===== src/rtl/bid_log_pkg.sv =====
// Shared types for the bid round logger: winner/state enums, error codes
// and the packed result record carried through the result FIFO.
package bid_log_pkg;

  localparam int REC_RID_W = 16;
  localparam int REC_AMT_W = 32;
  localparam int TS_W      = 32;

  localparam logic [2:0] ERR_NONE      = 3'b000;
  localparam logic [2:0] ERR_DUPLICATE = 3'b101;

  typedef enum logic [1:0] {
    W_NONE = 2'b00,
    W_X    = 2'b01,
    W_Y    = 2'b10,
    W_Z    = 2'b11
  } winner_e;

  typedef enum logic [1:0] {
    IDLE   = 2'b00,
    DECODE = 2'b01,
    COMMIT = 2'b10
  } log_state_e;

  typedef struct packed {
    logic [REC_RID_W-1:0] round_id;
    winner_e              winner;
    logic [REC_AMT_W-1:0] amount;
    logic [2:0]           err;
    logic [TS_W-1:0]      timestamp;
  } result_rec_t;

  // win bits are {Z, Y, X}; anything but a single bit maps to none
  function automatic winner_e enc_winner(input logic [2:0] w);
    winner_e v;
    case (w)
      3'b001:  v = W_X;
      3'b010:  v = W_Y;
      3'b100:  v = W_Z;
      default: v = W_NONE;
    endcase
    return v;
  endfunction

endpackage


===== src/rtl/bid_round_logger_if.sv =====
// Result read port of the bid round logger: head record plus
// valid/ready handshake. Master is the logger, slave the consumer.
interface bid_round_logger_if
  import bid_log_pkg::*;
#(
  parameter int RID_W = REC_RID_W,
  parameter int AMT_W = REC_AMT_W
);

  logic             rd_valid;
  logic             rd_ready;
  logic [RID_W-1:0] rd_round_id;
  logic [1:0]       rd_winner;
  logic [AMT_W-1:0] rd_amount;
  logic [2:0]       rd_err;
  logic [TS_W-1:0]  rd_timestamp;

  modport master (
    output rd_valid,
    output rd_round_id,
    output rd_winner,
    output rd_amount,
    output rd_err,
    output rd_timestamp,
    input  rd_ready
  );

  modport slave (
    input  rd_valid,
    input  rd_round_id,
    input  rd_winner,
    input  rd_amount,
    input  rd_err,
    input  rd_timestamp,
    output rd_ready
  );

endinterface


===== src/rtl/bid_log_fifo.sv =====
// Synchronous FIFO of typed records; a push is still taken when full
// as long as a pop happens in the same cycle.
module bid_log_fifo #(
  parameter int  DEPTH = 8,
  parameter type T     = logic [7:0]
) (
  input  logic clk,
  input  logic reset,
  input  logic i_push,
  input  T     i_wdata,
  input  logic i_pop,
  output T     o_rdata,
  output logic o_full,
  output logic o_empty
);

  localparam int AW = $clog2(DEPTH);

  T           r_mem [DEPTH];
  logic [AW:0] r_wptr;
  logic [AW:0] r_rptr;
  logic        w_push;
  logic        w_pop;

  // extra pointer msb separates full from empty
  assign o_empty = (r_wptr == r_rptr);
  assign o_full  = (r_wptr[AW] != r_rptr[AW]) &&
                   (r_wptr[AW-1:0] == r_rptr[AW-1:0]);

  assign w_pop   = i_pop & ~o_empty;
  assign w_push  = i_push & (~o_full | w_pop);
  assign o_rdata = r_mem[r_rptr[AW-1:0]];

  always_ff @(posedge clk) begin
    if (reset) begin
      r_wptr <= '0;
      r_rptr <= '0;
    end else begin
      if (w_push) r_wptr <= r_wptr + (AW+1)'(1);
      if (w_pop)  r_rptr <= r_rptr + (AW+1)'(1);
    end
  end

  always_ff @(posedge clk) begin
    if (w_push) r_mem[r_wptr[AW-1:0]] <= i_wdata;
  end

endmodule


===== src/rtl/bid_round_logger.sv =====
// Logs one result record per arbitration round into a FIFO and keeps
// win/revenue statistics. Define BID_LOG_TIMESTAMP_EN to stamp records.
module bid_round_logger
  import bid_log_pkg::*;
#(
  parameter int DEPTH = 8,
  parameter int AMT_W = REC_AMT_W,
  parameter int RID_W = REC_RID_W,
  parameter int CNT_W = 16
) (
  input  logic             clk,
  input  logic             reset,
  input  logic             roundOver,
  input  logic             X_win,
  input  logic             Y_win,
  input  logic             Z_win,
  input  logic [AMT_W-1:0] maxBid,
  input  logic [2:0]       err,
  input  logic             stats_clr,
  bid_round_logger_if.master rd,
  output logic [CNT_W-1:0] x_wins,
  output logic [CNT_W-1:0] y_wins,
  output logic [CNT_W-1:0] z_wins,
  output logic [AMT_W-1:0] revenue,
  output logic [CNT_W-1:0] drop_cnt,
  output logic             proto_err,
  output logic             fifo_full,
  output logic             fifo_empty
);

  log_state_e       r_state;
  logic             r_ro_q;
  logic [2:0]       r_win;
  logic [AMT_W-1:0] r_amt;
  logic [2:0]       r_err;
  winner_e          r_winner;
  logic [AMT_W-1:0] r_rec_amt;
  logic [RID_W-1:0] r_rid;

  logic [CNT_W-1:0] r_x;
  logic [CNT_W-1:0] r_y;
  logic [CNT_W-1:0] r_z;
  logic [AMT_W-1:0] r_rev;
  logic [CNT_W-1:0] r_drop;
  logic             r_perr;

  logic             w_evt;
  logic             w_commit;
  logic             w_pop;
  logic             w_accept;
  logic             w_full;
  logic             w_empty;
  logic             w_multi;
  logic             w_busy_evt;
  logic [AMT_W:0]   w_rev_sum;
  logic [TS_W-1:0]  w_ts;
  result_rec_t      w_wrec;
  result_rec_t      w_head;

  assign w_evt      = roundOver & ~r_ro_q;
  assign w_commit   = (r_state == COMMIT);
  assign w_pop      = ~w_empty & rd.rd_ready;
  assign w_accept   = ~w_full | w_pop;
  assign w_multi    = (r_state == DECODE) & ~$onehot0(r_win);
  assign w_busy_evt = w_evt & (r_state != IDLE);
  assign w_rev_sum  = {1'b0, r_rev} + {1'b0, r_rec_amt};

  always_ff @(posedge clk) begin
    if (reset) begin
      r_state   <= IDLE;
      r_ro_q    <= 1'b0;
      r_win     <= '0;
      r_amt     <= '0;
      r_err     <= ERR_NONE;
      r_winner  <= W_NONE;
      r_rec_amt <= '0;
      r_rid     <= '0;
    end else begin
      r_ro_q <= roundOver;
      unique case (r_state)
        IDLE: begin
          if (w_evt) begin
            r_win   <= {Z_win, Y_win, X_win};
            r_amt   <= maxBid;
            r_err   <= err;
            r_state <= DECODE;
          end
        end
        DECODE: begin
          if ($onehot(r_win) && r_err != ERR_DUPLICATE) begin
            r_winner  <= enc_winner(r_win);
            r_rec_amt <= r_amt;
          end else begin
            r_winner  <= W_NONE;
            r_rec_amt <= '0;
          end
          r_state <= COMMIT;
        end
        COMMIT: begin
          // dropped rounds still consume an id
          r_rid   <= r_rid + RID_W'(1);
          r_state <= IDLE;
        end
        default: r_state <= IDLE;
      endcase
    end
  end

  always_ff @(posedge clk) begin
    if (reset || stats_clr) begin
      r_x    <= '0;
      r_y    <= '0;
      r_z    <= '0;
      r_rev  <= '0;
      r_drop <= '0;
      r_perr <= 1'b0;
    end else begin
      if (w_commit && w_accept) begin
        unique case (r_winner)
          W_X: if (r_x != '1) r_x <= r_x + CNT_W'(1);
          W_Y: if (r_y != '1) r_y <= r_y + CNT_W'(1);
          W_Z: if (r_z != '1) r_z <= r_z + CNT_W'(1);
          default: ;
        endcase
        r_rev <= w_rev_sum[AMT_W] ? '1 : w_rev_sum[AMT_W-1:0];
      end
      if (w_commit && !w_accept && r_drop != '1)
        r_drop <= r_drop + CNT_W'(1);
      if (w_multi || w_busy_evt)
        r_perr <= 1'b1;
    end
  end

`ifdef BID_LOG_TIMESTAMP_EN
  logic [TS_W-1:0] r_cyc;
  logic [TS_W-1:0] r_ts;

  always_ff @(posedge clk) begin
    if (reset) begin
      r_cyc <= '0;
      r_ts  <= '0;
    end else begin
      r_cyc <= r_cyc + TS_W'(1);
      if (r_state == IDLE && w_evt) r_ts <= r_cyc;
    end
  end

  assign w_ts = r_ts;
`else
  assign w_ts = '0;
`endif

  always_comb begin
    w_wrec           = '0;
    w_wrec.round_id  = r_rid;
    w_wrec.winner    = r_winner;
    w_wrec.amount    = r_rec_amt;
    w_wrec.err       = r_err;
    w_wrec.timestamp = w_ts;
  end

  bid_log_fifo #(
    .DEPTH (DEPTH),
    .T     (result_rec_t)
  ) u_fifo (
    .clk     (clk),
    .reset   (reset),
    .i_push  (w_commit),
    .i_wdata (w_wrec),
    .i_pop   (rd.rd_ready),
    .o_rdata (w_head),
    .o_full  (w_full),
    .o_empty (w_empty)
  );

  // head fields read as zero while the FIFO is empty
  assign rd.rd_valid     = ~w_empty;
  assign rd.rd_round_id  = w_empty ? '0 : w_head.round_id;
  assign rd.rd_winner    = w_empty ? '0 : w_head.winner;
  assign rd.rd_amount    = w_empty ? '0 : w_head.amount;
  assign rd.rd_err       = w_empty ? '0 : w_head.err;
  assign rd.rd_timestamp = w_empty ? '0 : w_head.timestamp;

  assign x_wins     = r_x;
  assign y_wins     = r_y;
  assign z_wins     = r_z;
  assign revenue    = r_rev;
  assign drop_cnt   = r_drop;
  assign proto_err  = r_perr;
  assign fifo_full  = w_full;
  assign fifo_empty = w_empty;

endmodule


===== src/flat_wrapper.sv =====
// flat-port wrapper written by rule: the top's interface ports become plain ports
module bid_round_logger_flat import bid_log_pkg::*;
#(
  parameter int DEPTH = 8,
  parameter int AMT_W = REC_AMT_W,
  parameter int RID_W = REC_RID_W,
  parameter int CNT_W = 16
)
  (clk, reset, roundOver, X_win, Y_win, Z_win, maxBid, err, stats_clr, x_wins, y_wins, z_wins, revenue, drop_cnt, proto_err, fifo_full, fifo_empty, rd_rd_valid, rd_rd_round_id, rd_rd_winner, rd_rd_amount, rd_rd_err, rd_rd_timestamp, rd_rd_ready);
  bid_round_logger_if #(.RID_W(RID_W), .AMT_W(AMT_W)) rd_i ();
  input  logic clk;
  input  logic reset;
  input  logic roundOver;
  input  logic X_win;
  input  logic Y_win;
  input  logic Z_win;
  input  logic [AMT_W-1:0] maxBid;
  input  logic [2:0] err;
  input  logic stats_clr;
  output logic [CNT_W-1:0] x_wins;
  output logic [CNT_W-1:0] y_wins;
  output logic [CNT_W-1:0] z_wins;
  output logic [AMT_W-1:0] revenue;
  output logic [CNT_W-1:0] drop_cnt;
  output logic proto_err;
  output logic fifo_full;
  output logic fifo_empty;
  output wire logic [$bits(rd_i.rd_valid)-1:0] rd_rd_valid;
  output wire logic [$bits(rd_i.rd_round_id)-1:0] rd_rd_round_id;
  output wire logic [$bits(rd_i.rd_winner)-1:0] rd_rd_winner;
  output wire logic [$bits(rd_i.rd_amount)-1:0] rd_rd_amount;
  output wire logic [$bits(rd_i.rd_err)-1:0] rd_rd_err;
  output wire logic [$bits(rd_i.rd_timestamp)-1:0] rd_rd_timestamp;
  input wire logic [$bits(rd_i.rd_ready)-1:0] rd_rd_ready;
  assign rd_rd_valid = rd_i.rd_valid;
  assign rd_rd_round_id = rd_i.rd_round_id;
  assign rd_rd_winner = rd_i.rd_winner;
  assign rd_rd_amount = rd_i.rd_amount;
  assign rd_rd_err = rd_i.rd_err;
  assign rd_rd_timestamp = rd_i.rd_timestamp;
  assign rd_i.rd_ready = rd_rd_ready;
  bid_round_logger #(.DEPTH(DEPTH), .AMT_W(AMT_W), .RID_W(RID_W), .CNT_W(CNT_W)) u_core (.clk(clk), .reset(reset), .roundOver(roundOver), .X_win(X_win), .Y_win(Y_win), .Z_win(Z_win), .maxBid(maxBid), .err(err), .stats_clr(stats_clr), .rd(rd_i), .x_wins(x_wins), .y_wins(y_wins), .z_wins(z_wins), .revenue(revenue), .drop_cnt(drop_cnt), .proto_err(proto_err), .fifo_full(fifo_full), .fifo_empty(fifo_empty));
endmodule

===== config.mk =====
export PLATFORM = asap7
export DESIGN_NAME = bid_round_logger_flat
export DESIGN_NICKNAME = d
export VERILOG_FILES = /design/src/rtl/bid_log_pkg.sv /design/src/rtl/bid_round_logger_if.sv /design/src/rtl/bid_log_fifo.sv /design/src/rtl/bid_round_logger.sv /design/src/flat_wrapper.sv
export SDC_FILE = /design/constraint.sdc
export NUM_CORES = 1
export LEC_CHECK = 0
export ABC_CLOCK_PERIOD_IN_PS = 893
export BUFFER_PORTS_ARGS = -buffer_cell BUFx4_ASAP7_75t_R
export CORE_ASPECT_RATIO = 1.25
export CORE_MARGIN = 1.5
export CORE_UTILIZATION = 30
export CORNER = WC
export CTS_CLUSTER_DIAMETER = 5
export DETAILED_ROUTE_END_ITERATION = 16
export PLACE_DENSITY = 0.56
export SLEW_MARGIN = 20
export SYNTH_ARGS = -nofsm -noshare
export SYNTH_HDL_FRONTEND = slang
export SYNTH_HIERARCHICAL = 1
export SYNTH_MINIMUM_KEEP_SIZE = 0
export SYNTH_SLANG_ARGS = --single-unit

===== constraint.sdc =====
# times in ps, capacitances in fF
create_clock -name clk -period 893 [get_ports clk]
set_input_delay 0 -clock clk [delete_from_list [all_inputs] [get_ports clk]]
set_output_delay 0 -clock clk [all_outputs]
set_load 5 [all_outputs]

; Word level (Yosys, flattened, before mapping)
; Memory sizes are Yosys's and may differ from the RTL's. A register that Yosys moved wholly into a read port is not among the register bits.
; Index checks and enable logic that the tools add are counted.
[classes]
n_addsub = 10
order_cmp = 1
eq_ne = 18
muxes = 15
bitwise = 10
n_reduce_logical = 14
[op_table]
columns = operator, count
row1 = two-way mux 32 bit, 4
row2 = adder 16 x 1 -> 16 bit (second input constant), 5
row3 = != test 16 bit (second input constant), 4
row4 = adder 32 x 32 -> 33 bit, 1
row5 = two-way mux 16 bit, 1
row6 = two-way mux 3 bit, 3
row7 = AND reduction 3 bit, 3
row8 = adder 4 x 1 -> 4 bit (second input constant), 2
row9 = equality test 2 x 1 -> 1 bit (second input constant), 3
row10 = equality test 2 bit (second input constant), 3
row11 = two-way mux 2 bit, 3
row12 = one-hot mux 2 bit (3 select lines), 1
row13 = bitwise AND 1 bit, 5
row14 = logical AND 1 bit, 5
row15 = equality test 4 bit, 1
row16 = NOT 1 bit, 4
row17 = one-hot mux 2 bit (2 select lines), 1
row18 = equality test 3 x 1 -> 1 bit (second input constant), 1
row19 = equality test 3 x 2 -> 1 bit (second input constant), 1
row20 = equality test 3 bit, 1
row21 = equality test 3 bit (second input constant), 1
row22 = != test 3 bit (second input constant), 1
row23 = adder 1 x 1 -> 2 bit, 1
row24 = adder 2 x 1 -> 2 bit, 1
row25 = 10 further kinds, 12
[totals]
regBits = 196
ram_bits = 424
inputBits = 43
output_inout_bits = 185
memories = 1
[memory_table]
columns = memory, depth, width, read_ports, rd_ports_with_merged_regs, write_ports, line
row1 = u_core.u_fifo.r_mem, 8, 53, 1, 1, 1, bid_log_fifo.sv:19  ; T r_mem [DEPTH];

; Logic depth before layout (Yosys ltp)
[logic_depth]
word_depth = 7
ltp_mapped = 14
ltp_nobuf = 12

; Cells and area by module
; The synthesis kept the hierarchy.
[modules_own_cells]
columns = module, instances, cells_per_inst, area_each_um2, seq_area_each_um2
row1 = bid_log_fifo, 1, 3919, 479.376, 201.496
row2 = bid_round_logger, 1, 1367, 165.381, 54.821

; Worst setup path after synthesis
; No wires, ideal clock.
[synth_path]
path_type = register -> register
startpoint = register u_core.u_fifo.r_wptr[0]
endpoint = register u_core.r_drop[12], in the netlist u_core/drop_cnt[12]
arrival_ps = 744.2
t_required_ps = 864.9
path_slack_ps = 120.6
path_stages_with_launch = 14
n_path_buf = 2
synth_period_minus_slack_ps = 772.4
path_cell_list = DFFHQNx1 > BUFx4f > XOR2x2 > OR4x1 > INVx1 > INVx1 > AO21x1 > OR3x1 > OR2x2 > BUFx2 > OR3x1 > OR3x1 > XNOR2x2 > AND2x2
[synth_via]
elab_chain_cells = 7
word_cells_on_any_way = 10
[synth_rtl]
columns = element, line
row1 = "start, declared", bid_log_fifo.sv:20  ; logic [AW:0] r_wptr;
row2 = "start signal, assigned", bid_log_fifo.sv:39  ; if (w_push) r_wptr <= r_wptr + (AW+1)'(1);
row3 = equality test 4 bit, bid_log_fifo.sv:26  ; assign o_empty = (r_wptr == r_rptr);
row4 = via fifo_empty, flat_wrapper.sv:27  ; output logic fifo_empty;
row5 = NOT 1 bit, bid_round_logger.sv:62  ; assign w_pop = ~w_empty & rd.rd_ready;
row6 = bitwise AND 1 bit, bid_round_logger.sv:62
row7 = OR 1 bit, bid_round_logger.sv:63  ; assign w_accept = ~w_full | w_pop;
row8 = logical NOT 1 bit, bid_round_logger.sv:127  ; if (w_commit && !w_accept && r_drop != '1)
row9 = logical AND 1 bit (2 in a row), bid_round_logger.sv:127
row10 = "end signal, assigned", bid_round_logger.sv:128  ; r_drop <= r_drop + CNT_W'(1);
row11 = "end, declared", bid_round_logger.sv:44  ; logic [CNT_W-1:0] r_drop;
; The timed path passes the listed nets, and every way through them passes these cells.
; A chain may end at the register's enable or synchronous reset.

; Final worst setup path
[layout_path]
startpoint = register u_core.u_fifo.r_wptr[0]
endpoint = register u_core.r_z[10], in the netlist u_core/z_wins[10]
[layout_via]
elab_chain_cells = 6
word_cells_on_any_way = 9
[layout_rtl]
columns = element, line
row1 = equality test 4 bit or equality test 3 bit (tied branches), "bid_log_fifo.sv:26, bid_log_fifo.sv:28"
row2 = NOT 1 bit or logical AND 1 bit (tied branches), "bid_round_logger.sv:62, bid_log_fifo.sv:27"
row3 = bitwise AND 1 bit or NOT 1 bit (tied branches), "bid_round_logger.sv:62, bid_round_logger.sv:63"
row4 = OR 1 bit (*), bid_round_logger.sv:63
row5 = logical AND 1 bit (*), bid_round_logger.sv:118  ; if (w_commit && w_accept) begin
row6 = AND reduction 3 bit (no source line) (*), n/a
row7 = "end signal, assigned", bid_round_logger.sv:122  ; W_Z: if (r_z != '1) r_z <= r_z + CNT_W'(1);
row8 = "end, declared", bid_round_logger.sv:42  ; logic [CNT_W-1:0] r_z;
; Every way passes the cells marked *; elsewhere a longest branch is shown, timed or not.

==> results.md <==
* Site row count at 191
* Max_slew headroom at 0.211
* Synth Area per Inst at 0.122 um^2
* Clk buf depth at 3
* Max-cap violations at 0
* Worst path arrival time at 894 ps
* Reg area at 256 um^2
* Crit path kind: flop to flop
* Final wirelength at 16.2 mm
* Clk pwr share at 0.571
* Vias at 45700
* Largest net degree at the start of global routing at 100
* Area Overhead vs Synth at 15.7%
* Seq cells post-synth at 879
* TritonCTS clock tree: done
* Placer congestion estimate at 0.565
* IO Count at 228
* RSZ-0062 raised after global routing: no
* Net switching share of the total power at 0.209
* WL/cell at 2.60 um
* Final setup margin at 111 ps
* Initial DRC Count at 1099
* Async SR Flop Fraction at 0
* Overflow after GRT at 0
* Int Power at 2.34 mW
* Htree depth at 3
* DRT antenna net count at 0
* Flop pwr share at 0.341
* Power density over the cells at 3990 nW/um^2
* DRC at 0
* Status: completed
* FILL cells at 9549
* Synth cell types at 46
* Most frequent cell after synthesis: DFFHQNx1
* Post-synth top area share at 0.398
* Logic pwr share at 0.087
* Die ar. at 2440 um^2
* Port buffer count at 227
* First-pass GRT wire length at 23.9 mm
* Setup violators final at 0
* Mapped Cells at 5286
* Critical Path End Type: flop
* Worst-margin pin slew at 252 ps
* Post-CTS Setup Bufs at 0
* Final TNS setup at 0 ps
* Overall power at 2.97 mW
* Worst R2R Path Depth at 12
* Initial core utilization at 0.302
* Top FF cell, synth: DFFHQNx1
* Post-layout util at 0.349
* CTS root buf: BUFx16f
* Reg-to-reg endpoint: u_core/z_wins[10]$_SDFFE_PP0P_
* Half-perimeter wire length after placement at 9.60 mm
* Fin. Hold Viols at 0
* Final period util at 0.875
* Antenna Cells at 0
* Final net count at 5694
* R2r startpoint: u_core/u_fifo/r_wptr[0]$_SDFFE_PP0P_
* Die X at 44.5 um
* Critical Path Fanout Max at 8
* Num CTS Buffers at 112
* Sw Pwr at 0.622 mW
* Multi-input logic area at 317 um^2
* Minimum clock period after layout at 782 ps
* VDD IR max at 2.20 mV
* Share of cells above drive strength 1 at 0.303
* Synth top area cells: DFFHQNx1 (40%), AO21x1 (8.8%), AND3x1 (7.8%)
* Hold path depth at 6
* Mapped Area at 645 um^2
* Core box area at 2140 um^2
* Skew final at 15.9 ps
* Hold path endpoint: u_core/r_ro_q$_SDFF_PP0_
* Sequential area share after synthesis at 0.398
* Reg2reg setup slack at 111 ps
* Cell taking the most area after synthesis: DFFHQNx1
* Worst hold path class: input port to flop
* Die Height at 54.8 um
* Drt pass-1 iters at 5
* Hold_sp: roundOver
* Placed cells at 5833
* Clock Latency Late Sink at 140 ps
* Worst-path clk slew at 18 ps
* Vias in the first global route at 40900
* Fin. max-slew vios at 0
* Leak pwr at 10900 nW
* Fmax at 1.28 GHz
* Startpoint Class: flop
* Synth top cells by count: DFFHQNx1 (879), INVx1 (692), AO21x1 (645), AND3x1 (578), BUFx2 (413)
* All-Layer GR Usage at 0.0770
* Clk sinks at 879
* Yosys warning total at 34
* CP required at 1006 ps
* Via/cell ratio at 7.34
* DP Worst Slack at 123 ps
* Layout Cells excl Fill at 6225
==> cell type report <==
type,count,area share
Inverter,693,0.0408
Tie cell,256,0.0150
Multi-Input combinational cell,3217,0.425
Tap cell,478,0.0187
Clock inverter,56,0.0151
Clock buffer,155,0.0793
Sequential cell,879,0.344
Timing Repair Buffer,491,0.0622
==> state kept, by name, indices dropped and copies added, names as in the netlist, 2 cells and up, named ones only <==
| name | cells |
|---|---|
| u_core/r_err | 3 |
| u_core/u_fifo/r_wptr | 4 |
| u_core/r_state | 2 |
| u_core/drop_cnt | 16 |
| u_core/z_wins | 16 |
| u_core/y_wins | 16 |
| u_core/r_rec_amt | 32 |
| u_core/r_amt | 32 |
| u_core/u_fifo/r_rptr | 4 |
| u_core/u_fifo/r_mem | 680 |
| u_core/x_wins | 16 |
| u_core/r_winner | 2 |
| u_core/revenue | 32 |
| u_core/r_rid | 16 |
| u_core/r_win | 3 |
==> per-layer routing <==
layer,share of wire,vias to the layer above,global-route usage,wire [um]
M1,-,18100,-,-
M2,0.41,25400,0.178,6670
M3,0.50,1886,0.162,8040
M4,0.073,274,0.0191,1190
M5,0.019,0,0.0131,306
M6,0,0,0,0
M7,0,-,0,0
==> timing repair <==
action / CTS / global route
hold endpoints to repair: 114 / 0
setup endpoints to repair: 0 / 0
gates resized for setup: 0 / 0
hold buffers: 175 / 0
==> placed cells by master (no fill, tap or decap), types with 142 or more instances in the layout <==
cell | synthesis | routed
DFFHQNx1 | 879 | 876
INVx1 | 692 | 688
AO21x1 | 645 | 644
AND3x1 | 578 | 578
NAND2x1 | 372 | 372
OA211x2 | 329 | 329
TIELOx1 | 1 | 256
AO21x2 | 243 | 244
BUFx4 | 0 | 227
BUFx2 | 413 | 197
AOI21x1 | 197 | 197
AND2x2 | 151 | 151
OR3x1 | 142 | 142
==> worst max path at each step <==
stage / from / to / slack [ps] / cells past startpoint
floorplan: u_core/u_fifo/r_wptr[0]$_SDFFE_PP0P_ / u_core/drop_cnt[12]$_SDFFE_PP0P_ / 121 / 13
finish: u_core/u_fifo/r_wptr[0]$_SDFFE_PP0P_ / u_core/z_wins[10]$_SDFFE_PP0P_ / 111 / 12
global route: u_core/u_fifo/r_wptr[0]$_SDFFE_PP0P_ / u_core/z_wins[10]$_SDFFE_PP0P_ / 98 / 12
CTS: u_core/u_fifo/r_wptr[0]$_SDFFE_PP0P_ / u_core/z_wins[10]$_SDFFE_PP0P_ / 118 / 12
detailed placement: u_core/u_fifo/r_wptr[0]$_SDFFE_PP0P_ / u_core/z_wins[10]$_SDFFE_PP0P_ / 123 / 12
global placement: u_core/u_fifo/r_wptr[0]$_SDFFE_PP0P_ / u_core/z_wins[10]$_SDFFE_PP0P_ / 130 / 12
==> worst max-delay path: stages, from the launching register on <==
cell,delay (ps)
DFFHQNx1,117
XOR2x2,71
OR4x1,45
INVx1,45
INVx3,20
AO21x1,67
AND4x1,77
NAND3x1,44
OR4x1,76
OR2x2,50
OR3x1,59
XNOR2x2,48
AND2x2,27
==> per-stage QoR <==
stage | instance area (um^2) | hold slack, ps
2_1_floorplan | 656 | 9.63
3_3_place_gp | 661 | 50.3
3_5_place_dp | 661 | 50.1
4_1_cts | 744 | 0.00693
5_1_grt | 746 | 5.47
6_report | 746 | 16.9
==> cell families (layout without fill, tap and decap cells) <==
| group | Yosys count | in the layout | synth area share |
|---|---|---|---|
| xor+xnor | 87 | 87 | 0.0217 |
| compound gates | 1634 | 1634 | 0.262 |
| fa+ha+maj | 27 | 27 | 0.00561 |
| flops | 879 | 879 | 0.398 |
| other cells | 1 | 256 | 0.0000678 |
| simple gates | 1469 | 1469 | 0.202 |
| buf+inv | 1189 | 1395 | 0.111 |
==> power by group through the flow <==
stage          sequential (mW)  combinational (mW)  clock (mW)
2_1_floorplan             1.04               0.215           0
3_3_place_gp              1.04               0.249           0
3_5_place_dp              1.04               0.249           0
4_1_cts                   1.02               0.262        1.71
5_1_grt                   1.02               0.275        1.75
6_report                  1.02               0.260        1.70
No activity file was read; power rests on OpenSTA's default activity.
